--- src/rtl/branch_resolve_ctrl_pkg.sv ---
// Shared types and defaults for the ID-stage branch resolution controller.
package branch_resolve_ctrl_pkg;

   localparam int NREG_DEF   = 32;
   localparam int TNEW_W_DEF = 2;
   localparam int RIDX_W_DEF = 5;

   typedef enum logic [1:0] {
      ST_IDLE = 2'd0,
      ST_WAIT = 2'd1,
      ST_EVAL = 2'd2,
      ST_DONE = 2'd3
   } br_state_e;

endpackage

--- src/rtl/branch_resolve_ctrl_if.sv ---
// Decoder/forwarding/CMP side of the branch resolution controller.
interface branch_resolve_ctrl_if
   import branch_resolve_ctrl_pkg::*;
#(
   parameter int TNEW_W = TNEW_W_DEF,
   parameter int RIDX_W = RIDX_W_DEF
);
   logic              wr_valid;
   logic [RIDX_W-1:0] wr_rd;
   logic [TNEW_W-1:0] wr_tnew;
   logic              br_valid;
   logic [RIDX_W-1:0] br_rs;
   logic [RIDX_W-1:0] br_rt;
   logic              br_mode;
   logic              br_ready;
   logic              cmp_go;
   logic [RIDX_W-1:0] cmp_rs;
   logic [RIDX_W-1:0] cmp_rt;
   logic              cmp_mode;
   logic              cmp_res;
   logic              flush;
   logic              stall_id;
   logic              br_done;
   logic              br_taken;

   modport master (
      output wr_valid, wr_rd, wr_tnew, br_valid, br_rs, br_rt, br_mode, cmp_res, flush,
      input  br_ready, cmp_go, cmp_rs, cmp_rt, cmp_mode, stall_id, br_done, br_taken
   );

   modport slave (
      input  wr_valid, wr_rd, wr_tnew, br_valid, br_rs, br_rt, br_mode, cmp_res, flush,
      output br_ready, cmp_go, cmp_rs, cmp_rt, cmp_mode, stall_id, br_done, br_taken
   );
endinterface

--- src/rtl/branch_resolve_ctrl_scoreboard.sv ---
// Per-register countdown of cycles until an in-flight producer result is forwardable.
module branch_resolve_ctrl_scoreboard
   import branch_resolve_ctrl_pkg::*;
#(
   parameter int NREG   = NREG_DEF,
   parameter int TNEW_W = TNEW_W_DEF,
   parameter int RIDX_W = $clog2(NREG)
) (
   input  logic              clk,
   input  logic              rst_n,
   input  logic              wr_valid_i,
   input  logic [RIDX_W-1:0] wr_rd_i,
   input  logic [TNEW_W-1:0] wr_tnew_i,
   input  logic [RIDX_W-1:0] qa_i,
   input  logic [RIDX_W-1:0] qb_i,
   output logic              rdy_a_o,
   output logic              rdy_b_o
);

   logic [TNEW_W-1:0] sb_q [NREG];
   logic [TNEW_W-1:0] sb_d [NREG];

   function automatic logic [TNEW_W-1:0] dec_sat(input logic [TNEW_W-1:0] v);
      return (v == '0) ? '0 : v - 1'b1;
   endfunction

   // A write in the same cycle overrides whatever the counter currently says.
   function automatic logic op_ready(input logic [RIDX_W-1:0] q, input logic [TNEW_W-1:0] cnt,
                                     input logic wv, input logic [RIDX_W-1:0] wrd,
                                     input logic [TNEW_W-1:0] wt);
      if (q == '0)             return 1'b1;
      else if (wv && wrd == q) return (wt == '0);
      else                     return (cnt == '0);
   endfunction

   // The stored count is "remaining cycles as seen from the next cycle", so a
   // write of tnew=N lands as N-1 and the operand is usable N cycles later.
   always_comb begin
      for (int r = 0; r < NREG; r++) begin
         sb_d[r] = dec_sat(sb_q[r]);
         if (r != 0 && wr_valid_i && wr_rd_i == RIDX_W'(r)) sb_d[r] = dec_sat(wr_tnew_i);
      end
      sb_d[0] = '0;
   end

   always_ff @(posedge clk or negedge rst_n) begin
      if (!rst_n) begin
         for (int r = 0; r < NREG; r++) sb_q[r] <= '0;
      end else begin
         for (int r = 0; r < NREG; r++) sb_q[r] <= sb_d[r];
      end
   end

   assign rdy_a_o = op_ready(qa_i, sb_q[qa_i], wr_valid_i, wr_rd_i, wr_tnew_i);
   assign rdy_b_o = op_ready(qb_i, sb_q[qb_i], wr_valid_i, wr_rd_i, wr_tnew_i);

endmodule

--- src/rtl/branch_resolve_ctrl.sv ---
// Holds an ID-stage branch until both operands are forwardable, fires one compare, reports outcome.
module branch_resolve_ctrl
   import branch_resolve_ctrl_pkg::*;
#(
   parameter int NREG   = NREG_DEF,
   parameter int TNEW_W = TNEW_W_DEF
) (
   input  logic                  clk,
   input  logic                  rst_n,
   branch_resolve_ctrl_if.slave  br_if
);

   localparam int RIDX_W = $clog2(NREG);

   br_state_e         state_q, state_d;
   logic [RIDX_W-1:0] rs_q, rs_d, rt_q, rt_d;
   logic              mode_q, mode_d, taken_q, taken_d;
   logic [RIDX_W-1:0] qa, qb;
   logic              rdy_a, rdy_b;
   logic              br_ready, cmp_go, stall_id, br_done;

   // In IDLE the incoming operands are probed directly so a clean branch skips WAIT.
   assign qa = (state_q == ST_IDLE) ? br_if.br_rs : rs_q;
   assign qb = (state_q == ST_IDLE) ? br_if.br_rt : rt_q;

   branch_resolve_ctrl_scoreboard #(
      .NREG   (NREG),
      .TNEW_W (TNEW_W),
      .RIDX_W (RIDX_W)
   ) u_sb (
      .clk        (clk),
      .rst_n      (rst_n),
      .wr_valid_i (br_if.wr_valid),
      .wr_rd_i    (br_if.wr_rd),
      .wr_tnew_i  (br_if.wr_tnew),
      .qa_i       (qa),
      .qb_i       (qb),
      .rdy_a_o    (rdy_a),
      .rdy_b_o    (rdy_b)
   );

   always_comb begin
      state_d  = state_q;
      rs_d     = rs_q;
      rt_d     = rt_q;
      mode_d   = mode_q;
      taken_d  = taken_q;
      br_ready = 1'b0;
      cmp_go   = 1'b0;
      stall_id = 1'b0;
      br_done  = 1'b0;
      unique case (state_q)
         ST_IDLE: begin
            br_ready = 1'b1;
            stall_id = br_if.br_valid;
            if (br_if.br_valid && !br_if.flush) begin
               rs_d    = br_if.br_rs;
               rt_d    = br_if.br_rt;
               mode_d  = br_if.br_mode;
               state_d = (rdy_a && rdy_b) ? ST_EVAL : ST_WAIT;
            end
         end
         ST_WAIT: begin
            stall_id = 1'b1;
            if (br_if.flush)         state_d = ST_IDLE;
            else if (rdy_a && rdy_b) state_d = ST_EVAL;
         end
         ST_EVAL: begin
            stall_id = 1'b1;
            cmp_go   = 1'b1;
            if (br_if.flush) begin
               state_d = ST_IDLE;
            end else begin
               taken_d = br_if.cmp_res;
               state_d = ST_DONE;
            end
         end
         ST_DONE: begin
            br_done = 1'b1;
            state_d = ST_IDLE;
         end
         default: state_d = ST_IDLE;
      endcase
   end

   always_ff @(posedge clk or negedge rst_n) begin
      if (!rst_n) begin
         state_q <= ST_IDLE;
         rs_q    <= '0;
         rt_q    <= '0;
         mode_q  <= 1'b0;
         taken_q <= 1'b0;
      end else begin
         state_q <= state_d;
         rs_q    <= rs_d;
         rt_q    <= rt_d;
         mode_q  <= mode_d;
         taken_q <= taken_d;
      end
   end

   assign br_if.br_ready = br_ready;
   assign br_if.cmp_go   = cmp_go;
   assign br_if.cmp_rs   = rs_q;
   assign br_if.cmp_rt   = rt_q;
   assign br_if.cmp_mode = mode_q;
   assign br_if.stall_id = stall_id;
   assign br_if.br_done  = br_done;
   assign br_if.br_taken = br_done & taken_q;

endmodule

--- src/flat_wrapper.sv ---
// flat-port wrapper written by rule: the top's interface ports become plain ports
module branch_resolve_ctrl_flat import branch_resolve_ctrl_pkg::*;
#(
   parameter int NREG   = NREG_DEF,
   parameter int TNEW_W = TNEW_W_DEF
)
  (clk, rst_n, br_if_wr_valid, br_if_wr_rd, br_if_wr_tnew, br_if_br_valid, br_if_br_rs, br_if_br_rt, br_if_br_mode, br_if_cmp_res, br_if_flush, br_if_br_ready, br_if_cmp_go, br_if_cmp_rs, br_if_cmp_rt, br_if_cmp_mode, br_if_stall_id, br_if_br_done, br_if_br_taken);
  branch_resolve_ctrl_if #(.TNEW_W(TNEW_W)) br_if_i ();
  input  logic clk;
  input  logic rst_n;
  input wire logic [$bits(br_if_i.wr_valid)-1:0] br_if_wr_valid;
  input wire logic [$bits(br_if_i.wr_rd)-1:0] br_if_wr_rd;
  input wire logic [$bits(br_if_i.wr_tnew)-1:0] br_if_wr_tnew;
  input wire logic [$bits(br_if_i.br_valid)-1:0] br_if_br_valid;
  input wire logic [$bits(br_if_i.br_rs)-1:0] br_if_br_rs;
  input wire logic [$bits(br_if_i.br_rt)-1:0] br_if_br_rt;
  input wire logic [$bits(br_if_i.br_mode)-1:0] br_if_br_mode;
  input wire logic [$bits(br_if_i.cmp_res)-1:0] br_if_cmp_res;
  input wire logic [$bits(br_if_i.flush)-1:0] br_if_flush;
  output wire logic [$bits(br_if_i.br_ready)-1:0] br_if_br_ready;
  output wire logic [$bits(br_if_i.cmp_go)-1:0] br_if_cmp_go;
  output wire logic [$bits(br_if_i.cmp_rs)-1:0] br_if_cmp_rs;
  output wire logic [$bits(br_if_i.cmp_rt)-1:0] br_if_cmp_rt;
  output wire logic [$bits(br_if_i.cmp_mode)-1:0] br_if_cmp_mode;
  output wire logic [$bits(br_if_i.stall_id)-1:0] br_if_stall_id;
  output wire logic [$bits(br_if_i.br_done)-1:0] br_if_br_done;
  output wire logic [$bits(br_if_i.br_taken)-1:0] br_if_br_taken;
  assign br_if_i.wr_valid = br_if_wr_valid;
  assign br_if_i.wr_rd = br_if_wr_rd;
  assign br_if_i.wr_tnew = br_if_wr_tnew;
  assign br_if_i.br_valid = br_if_br_valid;
  assign br_if_i.br_rs = br_if_br_rs;
  assign br_if_i.br_rt = br_if_br_rt;
  assign br_if_i.br_mode = br_if_br_mode;
  assign br_if_i.cmp_res = br_if_cmp_res;
  assign br_if_i.flush = br_if_flush;
  assign br_if_br_ready = br_if_i.br_ready;
  assign br_if_cmp_go = br_if_i.cmp_go;
  assign br_if_cmp_rs = br_if_i.cmp_rs;
  assign br_if_cmp_rt = br_if_i.cmp_rt;
  assign br_if_cmp_mode = br_if_i.cmp_mode;
  assign br_if_stall_id = br_if_i.stall_id;
  assign br_if_br_done = br_if_i.br_done;
  assign br_if_br_taken = br_if_i.br_taken;
  branch_resolve_ctrl #(.NREG(NREG), .TNEW_W(TNEW_W)) u_core (.clk(clk), .rst_n(rst_n), .br_if(br_if_i));
endmodule
--- config.mk ---
export PLATFORM = asap7
export DESIGN_NAME = branch_resolve_ctrl_flat
export DESIGN_NICKNAME = d
export VERILOG_FILES = /design/src/rtl/branch_resolve_ctrl_pkg.sv /design/src/rtl/branch_resolve_ctrl_if.sv /design/src/rtl/branch_resolve_ctrl_scoreboard.sv /design/src/rtl/branch_resolve_ctrl.sv /design/src/flat_wrapper.sv
export SDC_FILE = /design/constraint.sdc
export NUM_CORES = 1
export LEC_CHECK = 0
export ABC_AREA = 1
export BUFFER_PORTS_ARGS = -buffer_cell BUFx2_ASAP7_75t_R
export CAP_MARGIN = 40
export CORE_MARGIN = 1
export CORE_UTILIZATION = 55
export CORNER = WC
export DETAILED_ROUTE_END_ITERATION = 10
export GPL_ROUTABILITY_DRIVEN = 0
export PLACE_DENSITY = 0.79
export SYNTH_ARGS = -nofsm -noshare
export SYNTH_HDL_FRONTEND = slang
export SYNTH_HIERARCHICAL = 1
export SYNTH_MINIMUM_KEEP_SIZE = 0
export SYNTH_SLANG_ARGS = --single-unit
--- constraint.sdc ---
# times in ps, capacitances in fF
create_clock -name clk -period 1214 [get_ports clk]
set_clock_uncertainty 15 [all_clocks]
set_input_delay 0 -clock clk [delete_from_list [all_inputs] [get_ports clk]]
set_output_delay 0 -clock clk [all_outputs]
set_load 1 [all_outputs]
==> metrics.txt, run 1 <==
Synth cell types=33; Max Cap Viol=0; startpoint types=register; first-pass GRT wire length=between 2000 and 3000 µm; total track usage=about a tenth; grt total ovfl=0; Die Wd=roughly 14 µm; DP Wirelength=about 1200 µm; Yosys warnings=34; Tcrit/Tclk final=roughly 68%; full die area=approximately 200 µm²; synthesis-to-layout area growth=14.7%; M4 routed WL=161 µm; WP data arrival=between 800 and 900 ps; drt wl/cell=about 1.8 µm; Seq. cell area=roughly 29 µm²; clock root cell=BUFx4; worst r2r src=u_core/state_q[1]; status=finished clean; post-route ant nets=0; Crit Path Class=register to register; worst ir drop on vdd=1.34 mV; largest area contributor in the netlist=DFFASRHQNx1; Crit path largest cell delay=~170 ps; r2r setup slk=around 380 ps; CTS H-tree lvls=3; maximum buffer depth of the clock tree=2; multi-input combinational cell area=about 42 µm²; initial core utilization=55.8%; Via-to-Cell Ratio=6.76; CTS buffer count=9; Mapped Avg Cell Area=roughly 0.13 µm²; number of diodes=0; Seq/Total Area, Yosys=between 30% and 40%; Reg2Reg Depth=15; Fin. Hold Viols=0; CP most frequent cell=NAND2x1; largest net degree at the start of global routing=43; clock-pin slew on the worst setup and hold paths=between 30 and 40 ps; Mapped Cells=between 600 and 700; Routed M2 length=around 560 µm; DRT iter0 DRCs=131; most frequent cells in the layout=BUFx2, INVx1, OAI21x1; power per cell area=2690 nW/µm²; actual slew at the worst max-slew pin=roughly 240 ps; top cells by area, synth=DFFASRHQNx1, OAI21x1, OR3x1; area fraction of the dominant cell type after synthesis=36.4%; DR WL M3=between 800 and 900 µm; crit path from=u_core/state_q[1]; Place WS=approximately 390 ps; min cycle time layout=approximately 830 ps; # setup viols final=0; commonest non-fill, non-tap cell in the layout=BUFx2; io pins=40; Setup crit end=u_core/state_q[1]; Final Max Tran Viols=0; Critical Path Fanout Max=17; postcts setup bufs=0; via count=5,851; synthesized flop and latch total=76; Critical Path RT=approximately 1300 ps; Hold WS=between 6 and 7 ps; vias in the first global route=approximately 5,500; FP Rows=between 40 and 50; PortBufs=39; setup total negative slack=0 ps; Critical Path Slowest Stage Cell=DFFASRHQNx1; RSZ-0062 raised after global routing=no; Total Nets Final=~800; Die Y=roughly 14 µm; Hold WC Path Type=input pin to async pin; CTS Hold Bufs=slightly below 60; CTS tree=built; WL final=between 1500 and 2000 µm; Skew-Pair Late Insertion Delay=approximately 95 ps; Worst Slack Setup Final=approximately 380 ps; Residual DRC=0; Critical R2R Capture=u_core/state_q[1]; share of cells above drive strength 1=25.5%; Relative slew margins=between 20% and 30%; LEAKAGE=946 nW; cells along the critical path=NAND2x1 -> AO21x1 -> NOR2x2 -> NAND2x1 -> NAND2x1 -> OAI21x1 -> NAND2x1 -> NOR2x1 -> OAI21x1 -> OAI21x1 -> NAND2x1 -> NAND2x1 -> NAND2x1 -> NOR2x1 -> BUFx2; element type at the critical path end=register; FILL cells=around 670; Core ar.=approximately 140 µm²; CTS Sinks=76; total iterations of the first detailed-routing run=4; fmax=around 1.2 GHz; cell area after synthesis=79.1 µm²
-- metal layers --
layer  track usage, %  part of all wire [%]  vias to the layer above
M3               22.1                    53                      385
M1                  -                     -                     2223
M6                  0                     0                        0
M4               2.61                    10                       36
M2               23.1                    35                     3207
M5               2.79                   2.1                        0
M7                  0                     0                        -
-- worst max-delay path: cells and delay by family (launching register included) --
kind / cells / cell delay [ps]
and+or+nand+nor: 10 / 379
buffers and inverters: 1 / 27
AOI/OAI and AO/OA: 4 / 203
DFF: 1 / 174
-- cells by family after synthesis --
group | Yosys count | share of synthesized area [%]
buffers and inverters | 130 | 10.0
XOR/XNOR | 10 | 2.03
AO/OA/AOI/OAI | 143 | 20.7
other | 2 | 0.111
AND/OR/NAND/NOR | 251 | 30.7
flip-flops | 76 | 36.4
-- worst min-delay path by stage --
| stage | cells after the start | endpoint | slack, ps |
|---|---|---|---|
| global route | 3 | u_core/u_sb/sb_q[27] | 5 |
| floorplan | 0 | u_core/br_if.cmp_mode | -43 |
| CTS | 5 | u_core/u_sb/sb_q[61] | 5 |
| detailed placement | 3 | u_core/taken_q | 23 |
| finish | 6 | u_core/br_if.cmp_mode | 6 |
| global placement | 3 | u_core/taken_q | 23 |
-- where the power goes --
group | leakage (nW) | internal (W) | switching (W)
clock network | 24.3 | 0.0000159 | 0.0000189
registers | 144 | 0.0000441 | 0.00000608
logic | 778 | 0.0000666 | 0.0000914
total | 946 | 0.000127 | 0.000116
-- area by class of cell --
class / count / share of cell area (%)
Multi-Input combinational cell: 404 / 46.5
Sequential cell: 76 / 31.7
Timing Repair Buffer: 101 / 8.21
Inverter: 105 / 5.35
Tie cell: 76 / 3.66
Tap cell: 88 / 2.83
Clock buffer: 14 / 1.56
Clock inverter: 1 / 0.0964
-- metrics by stage --
step                util (%)  total power [W]  instance area, µm²  std cells
floorplan                  -         0.000195                82.3        686
global placement        59.9         0.000198                84.9        791
detailed placement      59.9         0.000200                84.9        791
CTS                     64.0         0.000243                90.7        865
global route            64.0         0.000254                90.7        865
finish                  64.0         0.000244                90.7        865
-- Yosys cell counts --
library cell,n
BUFx4f,2
BUFx2,14
XNOR2x2,10
BUFx3,1
AND5x1,1
NOR2x2,4
NAND2x2,11
INVx11,1
AND3x1,31
TIEHIx1,2
AOI22x1,4
INVx1,99
AOI221x1,2
AOI21x1,13
NAND3x1,14
AND3x4,1
NOR3x1,3
AND2x4,1
OAI22x1,3
AO21x1,25
INVx3,3
DFFASRHQNx1,76
AOI211x1,1
OR3x1,64
BUFx12f,5
OR2x2,1
AND2x2,46
INVx2,2
OAI21x1,93
OA21x2,2
NAND2x1,51
NOR2x1,23
BUFx6f,3
-- state kept, by name, summed over array words and instances (netlist names) --
signal                 count
u_core/state_q             2
u_core/br_if.cmp_rt        5
u_core/u_sb/sb_q          62
u_core/br_if.cmp_rs        5
u_core/taken_q             1
u_core/br_if.cmp_mode      1
Power figures use the tool's default switching activity.
==> run 2, diff against run 1 <==
PLACE_DENSITY = 0.82   (was 0.79)
clock period = 700 ps   (was 1214 ps; I/O delays follow)
==> metrics.txt, run 2 (same netlist as run 1, synthesis figures left out) <==
status=finished clean; Max Cap Viol=0 (unchanged); Critical Path Fanout Max=16 (-1); Core ar.=142 µm² (unchanged); commonest non-fill, non-tap cell in the layout=BUFx2; initial core utilization=55.8% (unchanged); # setup viols final=0 (unchanged); Final Max Tran Viols=0 (unchanged); CTS Sinks=76 (unchanged); Reg with most FFs=u_core/u_sb/sb_q; Skew-Pair Late Insertion Delay=93 ps (-2 ps); CTS buffer count=9 (unchanged); synthesis-to-layout area growth=15.7%; fin area=91.5 µm² (+0.79%); min cycle time layout=663 ps (-167 ps); setup total negative slack=0 ps (unchanged); Total Nets Final=802 (+0.63%); Critical Path Slowest Stage Cell=DFFASRHQNx1; via count=5,889 (+0.65%); Via-to-Cell Ratio=6.76 (about the same); cells along the critical path=BUFx3 -> AND3x1 -> AO21x1 -> INVx3 -> NAND2x2 -> INVx1 -> AOI22x1 -> AOI21x1 -> OAI21x1 -> NOR2x1 -> OAI21x1 -> NAND2x1 -> NAND2x1 -> NAND2x1 -> NOR2x1 -> BUFx2; DRT iter0 DRCs=121 (-7.6%); drt wl/cell=1.89 µm (+2.5%); Crit Path Class=register to register; element type at the critical path end=register; Hold WC Path Type=input pin to register; postcts setup bufs=0 (unchanged); Die Wd=14.0 µm (unchanged); vias in the first global route=5,496 (+0.091%); number of diodes=0 (unchanged); fmax=1.51 GHz (+25%); power per cell area=4790 nW/µm² (+78%); total iterations of the first detailed-routing run=4 (unchanged); FILL cells=660 (-1.6%); worst ir drop on vdd=1.92 mV (+44%); Fin. Hold Viols=0 (unchanged); Place WS=40.0 ps (-347 ps); full die area=196 µm² (unchanged); FP Rows=44 (unchanged); Tcrit/Tclk final=94.7% (+26 points); Residual DRC=0 (unchanged); CTS tree=built; WP data arrival=718 ps (-165 ps); CTS H-tree lvls=3 (unchanged); RSZ-0062 raised after global routing=no; Post-DP Area=85.3 µm² (+0.48%); actual slew at the worst max-slew pin=210 ps (-28.2 ps); Die Y=14.0 µm (unchanged); max FFs per register=62 (unchanged); Worst Slack Setup Final=37.4 ps (-347 ps); DP Wirelength=1210 µm (+1.5%); Critical Path RT=755 ps (-513 ps); PortBufs=39 (unchanged); share of cells above drive strength 1=26.2% (+0.70 points); LEAKAGE=959 nW (+1.4%); io pins=40 (unchanged); clock root cell=BUFx4; Crit path largest cell delay=96 ps (-78 ps); first-pass GRT wire length=2660 µm (+1.5%); clock-pin slew on the worst setup and hold paths=35 ps (about the same); Relative slew margins=34.3% (+8.8 points); largest net degree at the start of global routing=40 (-7.0%); total track usage=10.7% (+0.25 points); maximum buffer depth of the clock tree=2 (unchanged); Worst Path Buf+Inv=4 (+3); grt total ovfl=0 (unchanged); Largest delay share family, worst path=simple AND/OR/NAND/NOR gates; post-route ant nets=0 (unchanged); most frequent cells in the layout=BUFx2, INVx1, OAI21x1; WL final=1650 µm (+3.2%); CP most frequent cell=NAND2x1; startpoint types=register
-- run 2: repair_timing --
action	CTS	global route
hold endpoints to repair	53	0
hold buffers	59	0
endpoints found under the setup margin	0	1
-- run 2: final cells by class --
cell class | count | area (µm²) | area share [%]
sequential | 76 | 28.8 | 31.5
inverter | 105 | 4.86 | 5.31
tap | 88 | 2.57 | 2.81
timing repair buffer | 106 | 7.86 | 8.59
clock buffer | 16 | 1.79 | 1.96
tie | 76 | 3.32 | 3.63
multi-input combinational | 404 | 42.3 | 46.2
-- run 2: path summary, 6_finish.rpt --
kind	from	to	slack [ps]	cells after the start
max in group asynchronous	rst_n	u_core/u_sb/sb_q[3]	609	6
hold / removal	br_if_wr_tnew[1]	u_core/u_sb/sb_q[31]	4	3
hold reg to reg	u_core/u_sb/sb_q[60]	u_core/u_sb/sb_q[61]	82	2
setup reg to reg	u_core/state_q[1]	u_core/state_q[1]	37	16
min in group asynchronous	rst_n	u_core/br_if.cmp_mode	7	6
setup / recovery	u_core/state_q[1]	u_core/state_q[1]	37	16
-- run 2: layer usage --
layer	wire, µm	GRT usage [%]	up-vias
M6	0	0	0
M5	25	2.26	0
M7	0	0	-
M4	182	2.72	28
M1	-	-	2234
M3	866	22.8	387
M2	576	24.0	3240
-- run 2: through the flow --
step | instances | utilization (%) | power, W | hold slack (ps)
finish | 871 | 64.5 | 0.000438 | 3.55
global route | 871 | 64.5 | 0.000453 | 1.06
floorplan | 686 | - | 0.000337 | -43.2
detailed placement | 796 | 60.2 | 0.000352 | 24.0
CTS | 871 | 64.5 | 0.000434 | 0.722
global placement | 796 | 60.2 | 0.000346 | 21.9
-- run 2: tightest hold or removal path: stages --
cell and delay [ps]:
BUFx2 27, NAND2x1 80, OAI21x1 28
-- run 2: report_power, final --
group / internal [W] / switching, W
Sequential: 0.0000765 / 0.00000586
Clock: 0.0000354 / 0.0000327
Combinational: 0.000117 / 0.000170
==> run 3, diff against run 2 <==
CORE_UTILIZATION = 46   (was 55)
CTS_CLUSTER_DIAMETER = 20   (was default)
PLACE_DENSITY = 0.72   (was 0.82)
==> metrics.txt, run 3 (same netlist as run 1, synthesis figures left out) <==
status=finished clean; vias in the first global route=5,651 (+2.8%); number of diodes=0 (unchanged); initial core utilization=46.7% (-9.1 points); Crit Path Class=register to register; Tcrit/Tclk final=96.2% (+1.5 points); maximum buffer depth of the clock tree=2 (unchanged); FILL cells=873 (+32%); total track usage=9.27% (-1.4 points); Hold WC Path Type=input pin to register; LEAKAGE=962 nW (+0.30%); CTS buffer count=9 (unchanged); Relative slew margins=19.6% (-15 points); Reg2Reg Depth=15 (-1); total iterations of the first detailed-routing run=4 (unchanged); final core utilization=54.3% (-10 points); Critical Path Fanout Max=11 (-5); Critical Path RT=754 ps (about the same); max FFs per register=62 (unchanged); commonest non-fill, non-tap cell in the layout=BUFx2; cells along the critical path=BUFx2 -> AND3x1 -> AO21x1 -> NOR2x2 -> AOI21x1 -> NAND2x1 -> NOR2x1 -> OAI21x1 -> NAND2x1 -> NOR2x1 -> OAI21x1 -> AND2x2 -> OAI21x1 -> NOR2x1 -> BUFx2; post-route ant nets=0 (unchanged); Core ar.=169 µm² (+19%); DR WL M3=866 µm (unchanged); PortBufs=39 (unchanged); CTS Sinks=76 (unchanged); DP Wirelength=1250 µm (+3.5%); Die Y=15.1 µm (+8.0%); Crit path largest cell delay=102 ps (+6 ps); Routed M2 length=608 µm (+5.6%); Residual DRC=0 (unchanged); Skew-Pair Late Insertion Delay=95 ps (+2 ps); Via-to-Cell Ratio=6.59 (-2.5%); postcts setup bufs=0 (unchanged); CTS H-tree lvls=3 (unchanged); Reg with most FFs=u_core/u_sb/sb_q; synthesis-to-layout area growth=16.2%; actual slew at the worst max-slew pin=257 ps (+47.1 ps); fmax=1.48 GHz (-1.6%); largest net degree at the start of global routing=45 (+13%); element type at the critical path end=register; setup total negative slack=0 ps (unchanged); fin area=91.9 µm² (+0.51%); via count=5,820 (-1.2%); M4 Use GR=2.39% (-0.33 points); share of cells above drive strength 1=26.4% (+0.25 points); clock-pin slew on the worst setup and hold paths=35 ps (about the same); DRT iter0 DRCs=126 (+4.1%); M4 routed WL=164 µm (-9.9%); Final Max Tran Viols=0 (unchanged); Max Cap Viol=0 (unchanged); WP data arrival=727 ps (+10 ps); M2 Resource Use GR=20.5% (-3.5 points); first-pass GRT wire length=2710 µm (+1.9%); WL final=1680 µm (+1.5%); CTS tree=built; Post-DP Area=85.7 µm² (+0.53%); worst ir drop on vdd=1.93 mV (+0.37%); CTS Hold Bufs=60 (+1.7%); full die area=228 µm² (+17%); power per cell area=4740 nW/µm² (-1.1%); # setup viols final=0 (unchanged); Total Nets Final=806 (+0.50%); Hold WS=7.14 ps (+3.59 ps); Worst Slack Setup Final=26.6 ps (-10.8 ps); Hold Path Depth=7 (+4); clock root cell=BUFx4; RSZ-0062 raised after global routing=no; GR peak layer=M2; most frequent cells in the layout=BUFx2, INVx1, OAI21x1; Critical Path Slowest Stage Cell=DFFASRHQNx1; Die Wd=15.1 µm (+8.0%); grt M3 use=19.7% (-3.1 points); FP Rows=48 (+9.1%); grt total ovfl=0 (unchanged); io pins=40 (unchanged); min cycle time layout=673 ps (+10.8 ps); Fin. Hold Viols=0 (unchanged); startpoint types=register; Place WS=40.0 ps (+0.0269 ps); drt wl/cell=1.90 µm (+0.14%)
==> run 3: cell type report <==
| type | count | area (µm²) | area share, % |
|---|---|---|---|
| repair buffers | 110 | 8.15 | 8.87 |
| flip-flops and latches | 76 | 28.8 | 31.3 |
| multi-input cells | 404 | 42.2 | 45.9 |
| inverters | 105 | 4.86 | 5.28 |
| clock buffers | 12 | 1.37 | 1.49 |
| clock inverters | 4 | 0.379 | 0.412 |
| tie cells | 76 | 3.32 | 3.62 |
| well taps | 96 | 2.80 | 3.05 |
==> run 3: through the flow <==
stage                     power, W  instances
after global routing      0.000453        883
final                     0.000435        883
after floorplan           0.000337        686
after detailed placement  0.000352        807
after global placement    0.000350        807
after CTS                 0.000434        883
==> run 3: where the power goes <==
part	switching [W]	internal (W)	total, W
logic	0.000167	0.000118	0.000286
registers	0.00000578	0.0000764	0.0000823
clock network	0.0000368	0.0000302	0.0000671
total	0.000210	0.000225	0.000435
==> run 3: final timing paths <==
| kind | startpoint | to | slack (ps) |
|---|---|---|---|
| hold reg to reg | u_core/u_sb/sb_q[56] | u_core/u_sb/sb_q[57] | 86 |
| max in group asynchronous | rst_n | u_core/u_sb/sb_q[18] | 581 |
| setup reg to reg | u_core/state_q[1] | u_core/state_q[1] | 27 |
| min in group asynchronous | rst_n | u_core/u_sb/sb_q[32] | 27 |
| hold / removal | br_if_br_valid | u_core/state_q[0] | 7 |
| setup / recovery | u_core/state_q[1] | u_core/state_q[1] | 27 |
==> run 3: routing by layer <==
layer	up-vias	share of wire, %
M7	-	0
M6	0	0
M5	0	2.1
M4	34	9.8
M3	310	52
M2	3234	36
M1	2242	-
==> run 3: worst max-delay path, delay by kind of cell, from the launching register on <==
family                 cells  cell delay, ps
AOI/OAI and AO/OA          5             176
buffers and inverters      2              87
DFF                        1             102
and+or+nand+nor            8             266
